**src/rtl/regfile_writeback_unit_if.sv**
```systemverilog
// -----------------------------------------------------------------------------
// regfile_writeback_unit_if
//   Bundles every non-clock/reset signal of regfile_writeback_unit.
//   master : the surrounding pipeline (execute/memory/decode) and register file
//   slave  : regfile_writeback_unit itself
//   Groups:
//     ALU result     alu_valid, alu_rd, alu_data
//     LSU return     lsu_valid, lsu_ready, lsu_rd, lsu_data
//     Issue marking  issue_valid, issue_rd
//     Decode query   q_rs1/q_rs2 -> rsN_busy, rsN_fwd_valid, rsN_fwd_data
//     Write port     A3, WD3, WE3 (registered)
//     Status         fifo_count
// -----------------------------------------------------------------------------
interface regfile_writeback_unit_if #(
  parameter int XLEN  = 32,
  parameter int DEPTH = 4
);
  localparam int CW = $clog2(DEPTH + 1);

  logic            alu_valid;
  logic [4:0]      alu_rd;
  logic [XLEN-1:0] alu_data;

  logic            lsu_valid;
  logic            lsu_ready;
  logic [4:0]      lsu_rd;
  logic [XLEN-1:0] lsu_data;

  logic            issue_valid;
  logic [4:0]      issue_rd;

  logic [4:0]      q_rs1;
  logic [4:0]      q_rs2;
  logic            rs1_busy;
  logic            rs2_busy;
  logic            rs1_fwd_valid;
  logic [XLEN-1:0] rs1_fwd_data;
  logic            rs2_fwd_valid;
  logic [XLEN-1:0] rs2_fwd_data;

  logic [4:0]      A3;
  logic [XLEN-1:0] WD3;
  logic            WE3;

  logic [CW-1:0]   fifo_count;

  modport master (
    output alu_valid, alu_rd, alu_data,
    output lsu_valid, lsu_rd, lsu_data,
    input  lsu_ready,
    output issue_valid, issue_rd,
    output q_rs1, q_rs2,
    input  rs1_busy, rs2_busy, rs1_fwd_valid, rs1_fwd_data, rs2_fwd_valid, rs2_fwd_data,
    input  A3, WD3, WE3,
    input  fifo_count
  );

  modport slave (
    input  alu_valid, alu_rd, alu_data,
    input  lsu_valid, lsu_rd, lsu_data,
    output lsu_ready,
    input  issue_valid, issue_rd,
    input  q_rs1, q_rs2,
    output rs1_busy, rs2_busy, rs1_fwd_valid, rs1_fwd_data, rs2_fwd_valid, rs2_fwd_data,
    output A3, WD3, WE3,
    output fifo_count
  );
endinterface

```
**src/rtl/regfile_writeback_unit.sv**
```systemverilog
// -----------------------------------------------------------------------------
// regfile_writeback_unit
//   Write-side driver of the 32x32 register file. Arbitrates the single-cycle
//   ALU result (strict priority) against long-latency returns buffered in a
//   DEPTH-entry FIFO, drives the registered A3/WD3/WE3 write port and keeps a
//   pending-destination scoreboard for decode.
//   Ports:
//     clk    rising-edge clock
//     rst_n  asynchronous active-low reset
//     wb     regfile_writeback_unit_if.slave (ALU, LSU return, issue, decode
//            query, write port, fifo_count)
//   Optional feature: define WB_BYPASS_EN to forward the write-port stage to
//   decode instead of reporting it as busy.
// -----------------------------------------------------------------------------
module regfile_writeback_unit #(
  parameter int XLEN  = 32,
  parameter int DEPTH = 4
) (
  input logic                      clk,
  input logic                      rst_n,
  regfile_writeback_unit_if.slave  wb
);
  localparam int PW = $clog2(DEPTH);
  localparam int CW = $clog2(DEPTH + 1);
  localparam logic [CW-1:0] FULL_C = CW'(DEPTH);

  typedef struct packed {
    logic [4:0]      rd;
    logic [XLEN-1:0] data;
  } entry_t;

  entry_t          mem_r [DEPTH];
  logic [PW-1:0]   wr_ptr_r;
  logic [PW-1:0]   rd_ptr_r;
  logic [CW-1:0]   count_r;
  logic [31:0]     pending_r;
  logic [4:0]      a3_r;
  logic [XLEN-1:0] wd3_r;
  logic            we3_r;

  entry_t          head_s;
  logic            ready_s;
  logic            push_s;
  logic            pop_s;
  logic [31:0]     set_mask_s;
  logic [31:0]     clr_mask_s;
  logic [31:0]     pending_nxt_s;
  logic            hit1_s;
  logic            hit2_s;

  // True when the write-port stage holds an uncommitted write to query register q.
  function automatic logic wr_hit(input logic [4:0] q, input logic we, input logic [4:0] a);
    return we && (a == q) && (q != 5'd0);
  endfunction

  // Full blocks pushes even if a pop happens this cycle: no same-cycle bypass.
  assign ready_s = (count_r < FULL_C);
  assign push_s  = wb.lsu_valid && ready_s;
  assign pop_s   = !wb.alu_valid && (count_r != {CW{1'b0}});
  assign head_s  = mem_r[rd_ptr_r];

  // Set wins over clear on the same register; x0 never pending.
  assign set_mask_s    = (wb.issue_valid && (wb.issue_rd != 5'd0)) ? (32'd1 << wb.issue_rd) : 32'd0;
  assign clr_mask_s    = pop_s ? (32'd1 << head_s.rd) : 32'd0;
  assign pending_nxt_s = ((pending_r & ~clr_mask_s) | set_mask_s) & ~32'd1;

  // LSU return FIFO storage and pointers.
  always_ff @(posedge clk or negedge rst_n) begin
    if (!rst_n) begin
      for (int i = 0; i < DEPTH; i++) begin
        mem_r[i] <= '{rd: 5'd0, data: {XLEN{1'b0}}};
      end
      wr_ptr_r <= {PW{1'b0}};
      rd_ptr_r <= {PW{1'b0}};
    end else begin
      if (push_s) begin
        mem_r[wr_ptr_r] <= '{rd: wb.lsu_rd, data: wb.lsu_data};
        wr_ptr_r        <= wr_ptr_r + PW'(1'b1);
      end
      if (pop_s) begin
        rd_ptr_r <= rd_ptr_r + PW'(1'b1);
      end
    end
  end

  // Explicit occupancy counter; simultaneous push and pop leaves it unchanged.
  always_ff @(posedge clk or negedge rst_n) begin
    if (!rst_n) begin
      count_r <= {CW{1'b0}};
    end else begin
      case ({push_s, pop_s})
        2'b10:   count_r <= count_r + CW'(1'b1);
        2'b01:   count_r <= count_r - CW'(1'b1);
        default: count_r <= count_r;
      endcase
    end
  end

  // Pending-destination scoreboard.
  always_ff @(posedge clk or negedge rst_n) begin
    if (!rst_n) begin
      pending_r <= 32'd0;
    end else begin
      pending_r <= pending_nxt_s;
    end
  end

  // Registered write port: ALU first, then FIFO head; A3/WD3 hold when idle.
  always_ff @(posedge clk or negedge rst_n) begin
    if (!rst_n) begin
      a3_r  <= 5'd0;
      wd3_r <= {XLEN{1'b0}};
      we3_r <= 1'b0;
    end else if (wb.alu_valid) begin
      a3_r  <= wb.alu_rd;
      wd3_r <= wb.alu_data;
      we3_r <= (wb.alu_rd != 5'd0);
    end else if (pop_s) begin
      a3_r  <= head_s.rd;
      wd3_r <= head_s.data;
      we3_r <= (head_s.rd != 5'd0);
    end else begin
      we3_r <= 1'b0;
    end
  end

  assign hit1_s = wr_hit(wb.q_rs1, we3_r, a3_r);
  assign hit2_s = wr_hit(wb.q_rs2, we3_r, a3_r);

`ifdef WB_BYPASS_EN
  assign wb.rs1_fwd_valid = hit1_s;
  assign wb.rs1_fwd_data  = wd3_r;
  assign wb.rs1_busy      = pending_r[wb.q_rs1] && !hit1_s;
  assign wb.rs2_fwd_valid = hit2_s;
  assign wb.rs2_fwd_data  = wd3_r;
  assign wb.rs2_busy      = pending_r[wb.q_rs2] && !hit2_s;
`else
  assign wb.rs1_fwd_valid = 1'b0;
  assign wb.rs1_fwd_data  = {XLEN{1'b0}};
  assign wb.rs1_busy      = pending_r[wb.q_rs1] || hit1_s;
  assign wb.rs2_fwd_valid = 1'b0;
  assign wb.rs2_fwd_data  = {XLEN{1'b0}};
  assign wb.rs2_busy      = pending_r[wb.q_rs2] || hit2_s;
`endif

  assign wb.lsu_ready  = ready_s;
  assign wb.fifo_count = count_r;
  assign wb.A3         = a3_r;
  assign wb.WD3        = wd3_r;
  assign wb.WE3        = we3_r;

endmodule
```
**src/flat_wrapper.sv**
```systemverilog
// flat-port wrapper written by rule: the top's interface ports become plain ports
module regfile_writeback_unit_flat 
#(
  parameter int XLEN  = 32,
  parameter int DEPTH = 4
)
  (clk, rst_n, wb_alu_valid, wb_alu_rd, wb_alu_data, wb_lsu_valid, wb_lsu_rd, wb_lsu_data, wb_lsu_ready, wb_issue_valid, wb_issue_rd, wb_q_rs1, wb_q_rs2, wb_rs1_busy, wb_rs2_busy, wb_rs1_fwd_valid, wb_rs1_fwd_data, wb_rs2_fwd_valid, wb_rs2_fwd_data, wb_A3, wb_WD3, wb_WE3, wb_fifo_count);
  regfile_writeback_unit_if #(.XLEN(XLEN), .DEPTH(DEPTH)) wb_i ();
  input logic clk;
  input logic rst_n;
  input wire logic [$bits(wb_i.alu_valid)-1:0] wb_alu_valid;
  input wire logic [$bits(wb_i.alu_rd)-1:0] wb_alu_rd;
  input wire logic [$bits(wb_i.alu_data)-1:0] wb_alu_data;
  input wire logic [$bits(wb_i.lsu_valid)-1:0] wb_lsu_valid;
  input wire logic [$bits(wb_i.lsu_rd)-1:0] wb_lsu_rd;
  input wire logic [$bits(wb_i.lsu_data)-1:0] wb_lsu_data;
  output wire logic [$bits(wb_i.lsu_ready)-1:0] wb_lsu_ready;
  input wire logic [$bits(wb_i.issue_valid)-1:0] wb_issue_valid;
  input wire logic [$bits(wb_i.issue_rd)-1:0] wb_issue_rd;
  input wire logic [$bits(wb_i.q_rs1)-1:0] wb_q_rs1;
  input wire logic [$bits(wb_i.q_rs2)-1:0] wb_q_rs2;
  output wire logic [$bits(wb_i.rs1_busy)-1:0] wb_rs1_busy;
  output wire logic [$bits(wb_i.rs2_busy)-1:0] wb_rs2_busy;
  output wire logic [$bits(wb_i.rs1_fwd_valid)-1:0] wb_rs1_fwd_valid;
  output wire logic [$bits(wb_i.rs1_fwd_data)-1:0] wb_rs1_fwd_data;
  output wire logic [$bits(wb_i.rs2_fwd_valid)-1:0] wb_rs2_fwd_valid;
  output wire logic [$bits(wb_i.rs2_fwd_data)-1:0] wb_rs2_fwd_data;
  output wire logic [$bits(wb_i.A3)-1:0] wb_A3;
  output wire logic [$bits(wb_i.WD3)-1:0] wb_WD3;
  output wire logic [$bits(wb_i.WE3)-1:0] wb_WE3;
  output wire logic [$bits(wb_i.fifo_count)-1:0] wb_fifo_count;
  assign wb_i.alu_valid = wb_alu_valid;
  assign wb_i.alu_rd = wb_alu_rd;
  assign wb_i.alu_data = wb_alu_data;
  assign wb_i.lsu_valid = wb_lsu_valid;
  assign wb_i.lsu_rd = wb_lsu_rd;
  assign wb_i.lsu_data = wb_lsu_data;
  assign wb_lsu_ready = wb_i.lsu_ready;
  assign wb_i.issue_valid = wb_issue_valid;
  assign wb_i.issue_rd = wb_issue_rd;
  assign wb_i.q_rs1 = wb_q_rs1;
  assign wb_i.q_rs2 = wb_q_rs2;
  assign wb_rs1_busy = wb_i.rs1_busy;
  assign wb_rs2_busy = wb_i.rs2_busy;
  assign wb_rs1_fwd_valid = wb_i.rs1_fwd_valid;
  assign wb_rs1_fwd_data = wb_i.rs1_fwd_data;
  assign wb_rs2_fwd_valid = wb_i.rs2_fwd_valid;
  assign wb_rs2_fwd_data = wb_i.rs2_fwd_data;
  assign wb_A3 = wb_i.A3;
  assign wb_WD3 = wb_i.WD3;
  assign wb_WE3 = wb_i.WE3;
  assign wb_fifo_count = wb_i.fifo_count;
  regfile_writeback_unit #(.XLEN(XLEN), .DEPTH(DEPTH)) u_core (.clk(clk), .rst_n(rst_n), .wb(wb_i));
endmodule
```
**config.mk**
```make
export PLATFORM = asap7
export DESIGN_NAME = regfile_writeback_unit_flat
export DESIGN_NICKNAME = d
export VERILOG_FILES = /design/src/rtl/regfile_writeback_unit_if.sv /design/src/rtl/regfile_writeback_unit.sv /design/src/flat_wrapper.sv
export SDC_FILE = /design/constraint.sdc
export NUM_CORES = 1
export LEC_CHECK = 0
export BUFFER_PORTS_ARGS = -buffer_cell BUFx2_ASAP7_75t_R
export CAP_MARGIN = 20
export CORE_MARGIN = 1
export CORE_UTILIZATION = 58
export CORNER = BC
export CTS_CLUSTER_DIAMETER = 5
export DETAILED_ROUTE_END_ITERATION = 10
export PLACE_DENSITY = 0.82
export SYNTH_ARGS = -nofsm -noshare
export SYNTH_HDL_FRONTEND = slang
export SYNTH_SLANG_ARGS = --single-unit
```
**constraint.sdc**
```tcl
# times in ps, capacitances in fF
create_clock -name clk -period 280 [get_ports clk]
set_input_delay 14 -clock clk [delete_from_list [all_inputs] [get_ports clk]]
set_output_delay 14 -clock clk [all_outputs]
set_load 1 [all_outputs]
```
Yosys cells after proc, flatten, opt, wreduce, memory -nomap -nowiden
Cells that the tools add are included.
{"block": "word_totals", "reg_bits": 224, "elab_cells": 74}
{"block": "classes", "n_lt_le_gt_ge": 6, "n_eq_ne": 4, "n_addsub": 4, "n_bitwise": 5, "reduce_logical": 19, "n_shift": 2, "mux": 19}
{"op": "bitwise mux 148 bit", "n": 1}
{"op": "2-to-1 mux 32 bit", "n": 4}
{"op": "2-to-1 mux 37 bit", "n": 3}
{"op": "binary-select mux 37 bit (select 2 bit)", "n": 1}
{"op": "demux 37 bit (select 2 bit)", "n": 1}
{"op": "<< shifter 1 x 5 -> 32 bit (first input constant)", "n": 2}
{"op": "bitwise AND 32 bit", "n": 1}
{"op": "inverter 32 bit", "n": 1}
{"op": "bitwise OR 32 bit", "n": 1}
{"op": "nonzero test 5 bit", "n": 5}
{"op": "less-than comparator 5 x 6 -> 1 bit (second input constant)", "n": 2}
{"op": "binary-select mux 1 bit (select 5 bit)", "n": 2}
{"op": "equality test 5 bit", "n": 2}
{"op": "2-to-1 mux 5 bit", "n": 2}
{"op": "logical AND 1 bit", "n": 8}
{"op": ">= comparator 3 bit (second input constant)", "n": 2}
{"op": "inverter 2 -> 3 bit", "n": 2}
{"op": "case mux 3 bit (2 select lines)", "n": 1}
{"op": "adder 2 x 1 -> 2 bit (second input constant)", "n": 2}
{"op": "2-to-1 mux 1 bit", "n": 4}
{"op": "nonzero test 2 bit", "n": 2}
{"op": "adder 3 x 1 -> 3 bit (second input constant)", "n": 1}
{"op": "less-than comparator 3 x 1 -> 1 bit (second input constant)", "n": 1}
{"op": "less-than comparator 3 bit (second input constant)", "n": 1}
{"op": "other kinds (6)", "n": 7}

Longest topological paths before layout
Gate-level depths: netlist (run 1).
{"block": "depth", "ltp_word": 9, "depth_mapped": 8}

Worst setup path before layout (run 1)
Ideal clock, no wire load.
{"block": "synth_timing", "path_kind": "reg-to-reg", "startpoint": "register u_core.count_r[2] (netlist: u_core.wb.fifo_count[2])", "endpoint": "register u_core.mem_r[108] in the netlist's numbering", "t_arrival_ps": 200.2, "t_required_ps": 265.2, "stages_incl_launch_ff": 8, "slack_ps": 65.0, "setup_time_ps": 14.8, "cell_sequence": "DFFASRHQNx1 > NAND2x1 > NOR2x1 > AND2x2 > BUFx2 > BUFx2 > NOR2x1 > AO21x1"}
{"block": "synth_via", "elab_chain_cells": 2}
{"element": "start: declaration", "line": "regfile_writeback_unit.sv:35", "rtl": "logic [CW-1:0] count_r;"}
{"element": "start signal: assignment", "line": "regfile_writeback_unit.sv:89", "rtl": "count_r <= {CW{1'b0}};"}
{"element": "start signal: assignment", "line": "regfile_writeback_unit.sv:92", "rtl": "2'b10: count_r <= count_r + CW'(1'b1);"}
{"element": "start signal: assignment", "line": "regfile_writeback_unit.sv:93", "rtl": "2'b01: count_r <= count_r - CW'(1'b1);"}
{"element": "less-than comparator 3 bit", "line": "regfile_writeback_unit.sv:57", "rtl": "assign ready_s = (count_r < FULL_C);"}
{"element": "logical AND 1 bit", "line": "regfile_writeback_unit.sv:58", "rtl": "assign push_s = wb.lsu_valid && ready_s;"}
{"element": "end signal: indexed assignment", "line": "regfile_writeback_unit.sv:71", "rtl": "mem_r[i] <= '{rd: 5'd0, data: {XLEN{1'b0}}};"}
{"element": "end signal: indexed assignment", "line": "regfile_writeback_unit.sv:77", "rtl": "mem_r[wr_ptr_r] <= '{rd: wb.lsu_rd, data: wb.lsu_data};"}
{"element": "end: declaration", "line": "regfile_writeback_unit.sv:32", "rtl": "entry_t mem_r [DEPTH];"}
Every way passes these cells.
A chain may end at the register's enable or synchronous reset.

Worst setup path after layout (run 1)
{"block": "layout_timing", "startpoint": "register u_core.a3_r[2] (netlist: u_core.wb.A3[2])", "endpoint": "output wb_rs1_busy"}
{"block": "layout_via", "elab_chain_cells": 4}
{"element": "start: declaration", "line": "regfile_writeback_unit.sv:37", "rtl": "logic [4:0] a3_r;"}
{"element": "start signal: assignment", "line": "regfile_writeback_unit.sv:115", "rtl": "a3_r <= wb.alu_rd;"}
{"element": "start signal: assignment", "line": "regfile_writeback_unit.sv:119", "rtl": "a3_r <= head_s.rd;"}
{"element": "equality test 5 bit", "line": "regfile_writeback_unit.sv:53", "rtl": "return we && (a == q) && (q != 5'd0);"}
{"element": "logical AND 1 bit (2 in a row)", "line": "regfile_writeback_unit.sv:53"}
{"element": "logical OR 1 bit", "line": "regfile_writeback_unit.sv:140", "rtl": "assign wb.rs1_busy = pending_r[wb.q_rs1] || hit1_s;"}
{"element": "end: declaration", "line": "flat_wrapper.sv:22", "rtl": "output wire logic [$bits(wb_i.rs1_busy)-1:0] wb_rs1_busy;"}
Every way passes these cells.

==> flow_results.org, run 1 <==
** Run status
- The run finished with clean final reports.

** Route
- Post-detailed-route count of antenna-violating nets :: 0
- Iteration-0 DRC Markers :: about 380
- After detailed routing, the average wire length per cell comes to ~2.1 um.
- Ratio of routed vias to standard cells :: 7.07
- For this run, the detailed router's first-pass iteration total came to 6.
- Across all layers, the routed design uses between 15000 and 20000 vias.
- Summed over all layers, the routed wires come to 4.59 mm.
- Number of remaining DRC errors :: 0

** STA
- Actual slew at the worst max-slew pin :: 246 ps
- Timing would allow up to 3760 MHz.
- The clock arrives with 6.15 ps of skew.
- Of the available clock period, the critical path in the final layout requires 0.950.
- Smallest hold slack :: 1.84 ps
- Number of hold violations in the final report :: 0
- Setup repair after global routing left no endpoint under its margin.
- Setup total negative slack on the finished layout was measured at 0 ps.
- Max Transition Viols Final :: 0
- Counting I/O delays and the setup requirement, the final critical path takes approximately 270 ps.
- Slew margin rel. :: 0.232
- Setup violations remaining at the end of the flow were counted as 0.

** Critical path
- The worst setup path is captured at an output pin.
- For the worst flop-to-flop path, the logic depth is 8.
- STA puts the critical path data required time at 266 ps.
- The worst register-to-register path ends at u_core.wb.WD3[9]$_DFFE_PN0P_.
- Cell family with the largest share of critical-path delay :: compound AO/OA/AOI/OAI gates
- Crit. Startpoint :: u_core.wb.A3[2]$_DFFE_PN0P_
- Following the worst setup path forward leads to its endpoint at wb_rs1_busy.
- Among all stages on the critical path, the largest delay is contributed by DFFASRHQNx1.
- The signal on the critical path passes through XOR2x2 -> OA211x2 -> AND2x2 -> AO32x1 -> OA22x2 -> BUFx2.
- The critical path runs through a total of 6 cells.
- Critical Path AT :: 252 ps
- Number of buffer and inverter stages on the critical path :: 1
- The worst setup path is of the reg2out kind.
- In this design, the stage delay of the slowest critical-path cell is 53 ps.
- For flop-to-flop paths, the worst setup slack is 22 ps.
- Worst-path fanout max :: 4
- CP Launch Type :: register
- Worst R2R Start :: u_core.rd_ptr_r[0]$_DFFE_PN0P_

** Logic synthesis
- In the synthesized netlist, the number of instances is approximately 1300.
- The cell area that synthesis handed to floorplanning was 182 um^2.
- In this run, distinct cell masters in the synthesized netlist total 35.
- For this run, the register share of the synthesized area comes to 0.465.
- Counting flops and latches in the post-synthesis netlist gives 224.
- Counting instances in the post-synthesis netlist gives the leading cell types as DFFASRHQNx1 (224), INVx1 (162), BUFx2 (149).
- The share of synthesized area in the top cell type comes to 0.465.
- Area leader, netlist :: DFFASRHQNx1
- The most used flip-flop cell after synthesis is DFFASRHQNx1.
- In the synthesized netlist the async set-or-reset flop fraction comes to 1.00.
- Syn_area_per_cell :: 0.138 um^2
- Sorting the synthesized cells by area gives the leading types as DFFASRHQNx1 (47%), OA211x2 (7.2%), AO21x1 (6.9%).
- For this run, the number of Yosys warnings is 1.
- Among all cell types in the netlist, the one instantiated most often is DFFASRHQNx1.

** CTS
- TritonCTS created 30 clock buffers.
- Counting along the longest clock path gives a buffer depth of 3.
- CTS placed an instance of BUFx4 at the clock tree root.
- At the later pin of the worst-skew pair, clock insertion delay measures 76 ps.
- TritonCTS clock tree :: done
- Post-CTS clock slew at the launch and capture registers of the worst setup and hold paths :: 12 ps
- CTS sink cnt :: roughly 220
- CTS built an H-tree with a depth of 1.

** Placed design
- Summing all placed instances gives a cell area of 200 um^2.
- After legalization and detailed placement, the total HPWL measured between 2 and 3 mm.
- Routability congestion estimate :: 0.590
- Port Buffer Count :: 137

** Layout
- The filler cells instantiated in the layout total approximately 1300.
- In the final layout, the share of cells above drive strength 1 is 0.428.
- Registers take 84.9 um^2.
- Area of all placed cells without fillers :: roughly 240 um^2
- Compared with the post-synthesis result, the final layout area differs by 30.0%.
- The repair_antennas step left the layout with diodes totalling 0.
- The multi-input combinational cells in the finished layout cover a total of ~79 um^2.
- Number of nets at the end of the flow :: 2115

** Global route
- Entering global routing, the biggest net connects 130 pins.
- The via count of the first global-routing pass was 14200.
- The first global-routing pass estimated 7.04 mm of wire.
- Gr usage total :: 0.138
- Gr ovfl total :: 0

** Run
- Number of max-cap violations :: 0

** Power
- Power density over the cells :: 30600 mW/mm^2
- Leakage component of the power :: 114 nW
- IR analysis of the VDD net gives a maximum drop of 9030 uV.

** Min path
- Hold WC Path Type :: in2reg
- Hold Crit Start :: wb_lsu_data[18]

** Floorplan
- Floorplan die width :: about 20 um
- Starting density of the core :: 0.589
- Core area :: approximately 310 um^2
- Top-level I/O count :: approximately 200
- The floorplan step defined a die boundary enclosing 390 um^2.
- Measured along the y axis, the die boundary spans approximately 20 um.
- Std cell rows :: 65
## tightest hold or removal path: stages
cell and delay [ps]:
BUFx2 10, BUFx2 12, BUFx2 12, BUFx2 12, BUFx2 15, AO21x1 15
## cells in the final DEF, fill, tap and decap left out, types with 9 or more instances in the layout
cell         Yosys  routed
DFFASRHQNx1    224     224
TIELOx1          1      66
BUFx3            6      16
BUFx8            0      31
BUFx2          149     516
OR3x1           13      12
NAND2x2          0      13
OA211x2        113     113
AND3x1          13      13
AO32x1          34      34
BUFx6f           2       9
AO21x1         144     144
INVx1          162     162
AND2x2          15      15
NAND2x1        140     127
OA22x2          33      33
NOR2x1         115     115
OA21x2          74      74
TIEHIx1          1     224
OR4x1           32      32
## flip-flops by register name, summed over array words and instances (netlist names)
signal and cells:
u_core.pending_r 31, u_core.mem_r 148, u_core.rd_ptr_r 2, u_core.wb.WE3 1, u_core.wb.A3 5, u_core.wb.fifo_count 3
u_core.wr_ptr_r 2, u_core.wb.WD3 32
## stage by stage
step                worst slack [ps]  total power [mW]   util  instances
finish                          14.1              7.26  0.766       2172
global route                    7.55              7.45  0.766       2172
detailed placement              48.9              5.59  0.647       1742
global placement                51.4              5.54  0.647       1742
floorplan                       65.0              5.22      -       1607
CTS                             14.4              7.08  0.758       2155
## cell type report
type                            instances  area share
Clock inverter                          9     0.00424
Sequential cell                       224       0.358
Clock buffer                           44      0.0306
Tie cell                              290      0.0535
Multi-Input combinational cell        772       0.334
Timing Repair Buffer                  540       0.174
Tap cell                              130      0.0160
Inverter                              163      0.0303
## worst min path at each step
stage,slack [ps],cells past startpoint,to
6_report,2,6,u_core.mem_r[129]$_DFFE_PN0P_
5_1_grt,0.03,6,u_core.mem_r[100]$_DFFE_PN0P_
4_1_cts,-30,2,u_core.pending_r[22]$_DFF_PN0_
3_5_place_dp,33,2,u_core.mem_r[38]$_DFFE_PN0P_
3_3_place_gp,33,2,u_core.mem_r[47]$_DFFE_PN0P_
2_1_floorplan,-3,0,u_core.mem_r[0]$_DFFE_PN0P_
## logic make-up (layout without fill, tap and decap cells)
kind of cell | count (synthesis) | count (layout) | synth area share
AOI/OAI and AO/OA | 420 | 420 | 0.251
xor gates and xnor gates | 15 | 15 | 0.0132
buffers and inverters | 321 | 756 | 0.105
DFF | 224 | 224 | 0.465
other | 2 | 290 | 0.000479
and+or+nand+nor | 337 | 337 | 0.165
## power by group
part | switching (mW) | internal, mW
Clock | 0.484 | 0.688
Combinational | 1.59 | 1.90
Sequential | 0.509 | 2.09
Total | 2.59 | 4.67
## per-layer routing
layer	part of all wire	track usage	wire, um	vias up
M7	0	0	0	-
M6	0.00044	0	2	0
M5	0.051	0.0392	233	4
M4	0.13	0.0318	619	257
M3	0.53	0.314	2430	1411
M2	0.29	0.285	1310	8165
M1	-	-	-	5529
## what timing repair did
item / in CTS / in global routing
hold buffers: 360 / 15
setup buffers: 0 / 1
hold endpoints to repair: 283 / 32
gates resized for setup: 0 / 13
setup endpoints to repair: 0 / 20
(Power assumes the default switching activity.)
==> run 2, diff against run 1 <==
--- a/config.mk
+++ b/config.mk
@@ -12,7 +12,8 @@
 export CORNER = BC
 export CTS_CLUSTER_DIAMETER = 5
 export DETAILED_ROUTE_END_ITERATION = 10
-export PLACE_DENSITY = 0.82
+export PLACE_DENSITY_LB_ADDON = 0.2
+export REMOVE_ABC_BUFFERS = 1
 export SYNTH_ARGS = -nofsm -noshare
 export SYNTH_HDL_FRONTEND = slang
 export SYNTH_SLANG_ARGS = --single-unit
==> flow_results.org, run 2 (synthesized netlist as in run 1, its figures left out) <==
** Critical path
- Path type of the worst setup path :: reg2reg
- End of the worst register-to-register path :: u_core.wb.WD3[23]$_DFFE_PN0P_
- Biggest cell delay along the critical path :: 49 ps
- Cell family with the largest share of critical-path delay :: compound AO/OA/AOI/OAI gates
- Worst-path fanout max :: slightly below 90
- The critical path goes through BUFx6f -> NAND2x1 -> OA211x2 -> OA21x2 -> OA22x2 -> BUFx2 -> AO21x1 -> BUFx2.
- Worst Path Required :: 338 ps
- Critical path depth in cells :: 8
- Worst setup path end :: u_core.wb.WD3[23]$_DFFE_PN0P_
- In this run the critical register-to-register path is launched from u_core.rd_ptr_r[0]$_DFFE_PN0P_.
- CP Launch Type :: register
- Cell occurring most often along the worst timing path :: BUFx2
- Critical Path AT :: 362 ps
- The critical path starts at u_core.rd_ptr_r[0]$_DFFE_PN0P_.
- CP max-delay cell :: DFFASRHQNx1
- The worst register-to-register path has a depth of 8.
- The worst setup path is captured at a register.
- Worst R2R Setup Slack :: -24 ps
- Together, buffers and inverters on the worst path number 3.

** Route
- For this run, design rule violations remaining after detail routing come to 0.
- In the routed layout, each cell is associated on average with a via count of 6.85.
- Overall via count from detail_route :: roughly 15000
- Iteration-0 DRC Markers :: 415
- After detailed routing, the total wire length is 4.36 mm.
- The detail route stage leaves a number of antenna-violating nets equal to 0.
- Dividing the detail-routed wire length by the instance count gives between 1.5 and 2 um.
- For this run, the detailed router's first-pass iteration total came to 4.

** Floorplan
- Floorplan die width :: 19.7 um
- Total die area :: ~400 um^2
- The initial utilization of the core area, before any placement, comes to 0.589.
- Height of the die :: slightly below 20 um
- Std cell rows :: between 60 and 70
- Top-level I/O count :: 204
- Core area :: 310 um^2

** CTS
- Post-CTS clock slew at the launch and capture registers of the worst setup and hold paths :: 13 ps
- TritonCTS clock tree :: done
- No sink is reached through more buffers than the 3 on the longest clock path.
- CTS H-Tree Depth :: 1
- Post-CTS Setup Bufs :: 0
- Counting the buffers created by CTS gives 31.
- Clock insertion delay at the later pin of the skew report :: between 70 and 80 ps
- The clock net in this run drives a total of 224 sinks.
- Root cell of the clock tree :: BUFx4

** Min path
- Hold WC Path Type :: in2reg

** Global route
- The via count of the first global-routing pass came to 14100.
- The total overflow left after global routing is 0.
- Wire length of the first global-routing pass :: 6.87 mm
- Across every metal layer, demand over resource in global routing totals 0.133.
- Entering global routing, the biggest net connects 89 pins.

** Run status
- The flow ran to the end, but the final reports show violations.
- The checks that failed: setup timing.

** Layout
- Compared with the post-synthesis result, the final layout area differs by 29.9%.
- Number of diodes :: 0
- Final cell utilization of the core :: 0.765
- Commonest non-fill, non-tap cell in the layout :: BUFx2
- The final layout contains roughly 2100 nets.
- Counting flops per register, the top entry is u_core.mem_r.
- The filler cells instantiated in the layout total 1448.
- Share of post-route cells with drive strength above 1 :: 0.425
- Flip-flop count of the largest register, all copies and words added :: 148
- Commonest cells after routing, fill and taps aside :: BUFx2 (523), DFFASRHQNx1 (224), TIEHIx1 (224)

** STA
- Post-route worst setup slack :: -23.6 ps
- Slew margin rel. :: 0.198
- Setup TNS :: -166 ps
- The max-slew violation total from the final report came to 0.
- For the pin with the worst max-slew slack, the measured transition is 257 ps.
- The final-report hold violation count was 0.
- The clock arrives with 9.38 ps of skew.
- For this run, the top clock speed supported by timing is 3290 MHz.
- Final period utilization :: 1.08
- Setup violations remaining at the end of the flow were counted as 11.
- Subtracting the final worst setup slack from the clock period gives ~300 ps.

** Run
- Number of max-cap violations :: 0

** Placed design
- At the end of routability-driven placement, the weighted congestion stood at 0.576.
- Final HPWL from detailed placement :: 2.59 mm
- Port Buffer Count :: 137

** Power
- The worst-case IR drop observed on VDD is 11000 uV.
- Leakage component of the power :: between 100 and 150 nW
- Dividing total power by cell area gives a power density of 30300 mW/mm^2.
-- run 2: cell count changes in the layout (fill, tap and decap cells not counted), moves of 3 or more --
cell     delta
BUFx2       +7
INVx4       +3
NAND2x2    -13
BUFx3       +3
NAND2x1    +13
-- run 2: layer usage --
metal | share of wire | wire [um] | up-vias | global-route usage
M4 | 0.13 | 561 | 170 | 0.0281
M1 | - | - | 5556 | -
M2 | 0.32 | 1380 | 8030 | 0.304
M6 | 0 | 0 | 0 | 0
M5 | 0.035 | 151 | 0 | 0.0269
M3 | 0.52 | 2260 | 1219 | 0.290
M7 | 0 | 0 | - | 0
-- run 2: report_power, final --
part | total [mW] | switching [mW] | leakage (nW) | internal, mW
registers | 2.57 | 0.484 | 26.5 | 2.09
logic | 3.40 | 1.54 | 79.7 | 1.87
clock network | 1.20 | 0.508 | 7.21 | 0.695
-- run 2: how the worst min path moves through the flow --
stage / from / to / slack (ps) / cells after the start
6_report: wb_lsu_data[14] / u_core.mem_r[51]$_DFFE_PN0P_ / 2 / 6
5_1_grt: wb_lsu_data[29] / u_core.mem_r[140]$_DFFE_PN0P_ / -0.2 / 6
4_1_cts: wb_alu_rd[2] / u_core.wb.A3[2]$_DFFE_PN0P_ / -10 / 5
3_5_place_dp: wb_lsu_data[12] / u_core.mem_r[49]$_DFFE_PN0P_ / 33 / 2
3_3_place_gp: wb_lsu_data[28] / u_core.mem_r[139]$_DFFE_PN0P_ / 33 / 2
2_1_floorplan: rst_n / u_core.mem_r[0]$_DFFE_PN0P_ / -3 / 0
-- run 2: area by class of cell --
| class | instances | area [um^2] | share of cell area |
|---|---|---|---|
| Tap cell | 130 | 3.79 | 0.0160 |
| Sequential cell | 224 | 84.9 | 0.358 |
| Inverter | 163 | 7.19 | 0.0303 |
| Clock buffer | 43 | 7.19 | 0.0303 |
| Tie cell | 290 | 12.7 | 0.0535 |
| Multi-Input combinational cell | 772 | 78.4 | 0.331 |
| Clock inverter | 14 | 1.47 | 0.00621 |
| Timing Repair Buffer | 551 | 41.4 | 0.175 |
-- run 2: what timing repair did --
| action | in CTS | in global routing |
|---|---|---|
| setup endpoints to repair | 0 | 9 |
| hold buffers | 362 | 22 |
| hold endpoints to repair | 299 | 31 |
-- run 2: worst reg2reg max path, stage delays in order, from the launching register on --
cell,delay (ps)
DFFASRHQNx1,49
BUFx6f,24
NAND2x1,117
OA211x2,25
OA21x2,17
OA22x2,17
BUFx2,13
AO21x1,11
BUFx2,13
-- run 2: stage by stage --
step	worst slack, ps	hold slack (ps)	instance area (um^2)	power, mW	instances
after global placement	46.8	32.9	200	5.52	1746
final	-23.6	2.17	237	7.18	2187
after global routing	-9.09	-0.199	237	7.39	2187
after floorplan	-246	-2.90	183	5.05	1449
after CTS	15.3	-9.61	235	7.08	2165
after detailed placement	43.1	33.0	200	5.56	1746
==> run 3, diff against run 2 <==
--- a/config.mk
+++ b/config.mk
@@ -13,7 +13,6 @@
 export CTS_CLUSTER_DIAMETER = 5
 export DETAILED_ROUTE_END_ITERATION = 10
 export PLACE_DENSITY_LB_ADDON = 0.2
-export REMOVE_ABC_BUFFERS = 1
 export SYNTH_ARGS = -nofsm -noshare
 export SYNTH_HDL_FRONTEND = slang
 export SYNTH_SLANG_ARGS = --single-unit
==> flow_results.org, run 3 (synthesized netlist as in run 1, its figures left out) <==
** STA
- For the pin with the worst max-slew slack, the measured transition is roughly 260 ps.
- Number of hold violations in the final report :: 0
- Highest clock rate :: 3740 MHz
- Of the available clock period, the critical path in the final layout requires 0.956.
- Across the routed clock network, the largest skew measured is between 6 and 7 ps.
- Setup violations remaining at the end of the flow were counted as 0.
- For the finished layout, the period the worst path requires is about 270 ps.
- In the post-route analysis, the smallest setup slack over all paths is 12.3 ps.
- Measured against its own limit, the worst slew margin works out to 0.201.
- Setup TNS :: 0 ps
- Max Transition Viols Final :: 0
- Smallest hold slack :: 2.20 ps
- Unrepaired setup endpoints after global routing :: false

** Critical path
- Worst Setup End Kind :: register
- On the worst path, the slowest cell contributes a delay of 54 ps.
- Worst-path fanout max :: between 70 and 80
- For the worst setup path, the data arrival time is between 300 and 400 ps.
- CP Launch Type :: register
- Path type of the worst setup path :: reg2reg
- CP max-delay cell :: DFFASRHQNx1
- Worst Path Required :: 340 ps
- Cell occurring most often along the worst timing path :: BUFx2
- Ordered list of cells on the worst path :: BUFx6f -> NAND2x1 -> OA211x2 -> OA21x2 -> OA22x2 -> BUFx2 -> AO21x1 -> BUFx2

** Layout
- In the final layout, the share of cells above drive strength 1 is 0.426.
- Compared with the post-synthesis result, the final layout area differs by 29.6%.
- Number of nets at the end of the flow :: between 2000 and 2500
- Flip-flop count of the largest register, all copies and words added :: approximately 150
- Footprint of the multi-input gates :: ~78 um^2
- Final cell utilization of the core :: 0.763
- The finished cells cover around 240 um^2.
- Area taken by flip-flops and latches :: ~85 um^2
- For this run, the number of standard cells in the final layout without fillers is 2188.
- In the layout the commonest cells are BUFx2 (527), DFFASRHQNx1 (224), TIEHIx1 (224).
- Number of diodes :: 0
- The library cell used most frequently in the layout, excluding fill and tap cells, is BUFx2.
- More flip-flops sit in one register than any other, and that register is u_core.mem_r.
- Layout fillers :: roughly 1500

** CTS
- CTS-repair resized insts :: 0
- After clock tree synthesis, the clock-pin slew on the worst setup and hold paths is 13 ps.
- In this run the number of H-tree levels came out at 1.
- TritonCTS built the clock tree.
- Clock insertion delay at the later pin of the skew report :: 76 ps
- CTS sink cnt :: 224
- In this run the clock root is driven by a BUFx4.
- TritonCTS Buffers :: 31
- Clock Path Buffers :: 3

** Global route
- The via count of the first global-routing pass is between 10000 and 15000.
- After global routing the overflow that remains totals 0.
- Entering global routing, the biggest net connects 74 pins.
- Gr usage total :: 0.133
- In this run the most used layer during global routing was M2.
- The first global-routing pass estimated 6.82 mm of wire.
- In the global route stage, M4 resource usage came out at 0.0268.
- M3 usage :: 0.292
- For this run, global-route usage on M2 was measured as 0.294.

** Floorplan
- The total area inside the core boundary comes to 310 um^2.
- For this configuration, the core starts out at a cell density of 0.589.
- The die is 19.7 um tall.
- In this run the count of I/O pins placed on the die edge is 204.
- The floorplan step set the die width to 19.7 um.
- The die covers 390 um^2.
- Std cell rows :: 65

** Route
- Drt first pass iters :: 4
- For this block, the via count after detailed routing is 15100.
- Iteration-0 DRC Markers :: 294
- After detailed routing, the average wire length per cell comes to 2.01 um.
- Ratio of routed vias to standard cells :: ~6.9
- After detailed routing, the total wire length is 4.39 mm.
- Total routed wire length on the M2 layer :: 1.36 mm
- Routed length on M4 :: 573 um
- Number of remaining DRC errors :: 0
- Post-detailed-route count of antenna-violating nets :: 0
- Routed wl M3 :: 2.29 mm

** Placed design
- Pre-CTS worst setup slack :: between 50 and 60 ps
- Placed cell count :: 1747
- Routability congestion estimate :: 0.608
- In this run the cell area measured after placement is 200 um^2.
- Port Buffer Count :: between 100 and 150
- Final HPWL from detailed placement :: 2.66 mm

** Min path
- In this run the worst hold path is classified as in2reg.

** Power
- Of the total power, combinational logic draws 0.478.
- Overall power consumption after layout is estimated at roughly 7.1 mW.
- Across the VDD grid, the largest voltage drop is 10400 uV.
- Internal power :: 4.61 mW
- The analysis attributes to net switching a power of 2.51 mW.
- Dividing total power by cell area gives a power density of roughly 30000 mW/mm^2.
- In this run the static leakage power is 113 nW.
- Clock power frac :: 0.160
- The share of total power dissipated in sequential elements is 0.361.
- Of the total power, the share spent switching nets is 0.353.

** Run status
- The flow ran to the end, and the final reports show no timing, DRC or antenna violations.

** Run
- The tool flagged a number of max-cap violations equal to 0.
## run 3: layout make-up
class / instances / share of cell area
inverters: 163 / 0.0304
tie cells: 290 / 0.0536
repair buffers: 554 / 0.176
multi-input cells: 772 / 0.332
well taps: 130 / 0.0160
clock buffers: 44 / 0.0300
flip-flops and latches: 224 / 0.359
clock inverters: 11 / 0.00370
## run 3: timing repair
item	in CTS	in global routing
endpoints found under the hold margin	288	33
setup buffers	0	0
endpoints found under the setup margin	0	0
hold buffers	362	24
## run 3: power groups by stage
stage          clock, mW  combinational (mW)  sequential [mW]
2_1_floorplan          0                2.68             2.54
3_3_place_gp           0                2.95             2.58
3_5_place_dp           0                2.98             2.59
4_1_cts             1.14                3.33             2.57
5_1_grt             1.18                3.53             2.60
6_report            1.14                3.41             2.57
## run 3: final timing paths
path,start,endpoint,slack [ps],cells after the start
hold reg to reg,u_core.wb.fifo_count[0]$_DFFE_PN0P_,u_core.wb.fifo_count[2]$_DFFE_PN0P_,48,1
max in group asynchronous,rst_n,u_core.wb.fifo_count[0]$_DFFE_PN0P_,169,6
setup reg to reg,u_core.rd_ptr_r[0]$_DFFE_PN0P_,u_core.wb.WD3[11]$_DFFE_PN0P_,12,8
hold / removal,wb_lsu_data[19],u_core.mem_r[130]$_DFFE_PN0P_,2,6
setup / recovery,u_core.rd_ptr_r[0]$_DFFE_PN0P_,u_core.wb.WD3[11]$_DFFE_PN0P_,12,8
min in group asynchronous,rst_n,u_core.mem_r[17]$_DFFE_PN0P_,8,6
## run 3: routing by layer
layer | vias up | part of all wire
M1 | 5560 | -
M2 | 8101 | 0.31
M3 | 1291 | 0.52
M4 | 197 | 0.13
M5 | 0 | 0.039
M6 | 0 | 0
M7 | - | 0
## run 3: worst max-delay path, delay by kind of cell, from the launching register on
family	cells	cell delay, ps
DFF	1	54
AOI/OAI and AO/OA	4	67
and+or+nand+nor	1	29
buffers and inverters	3	54
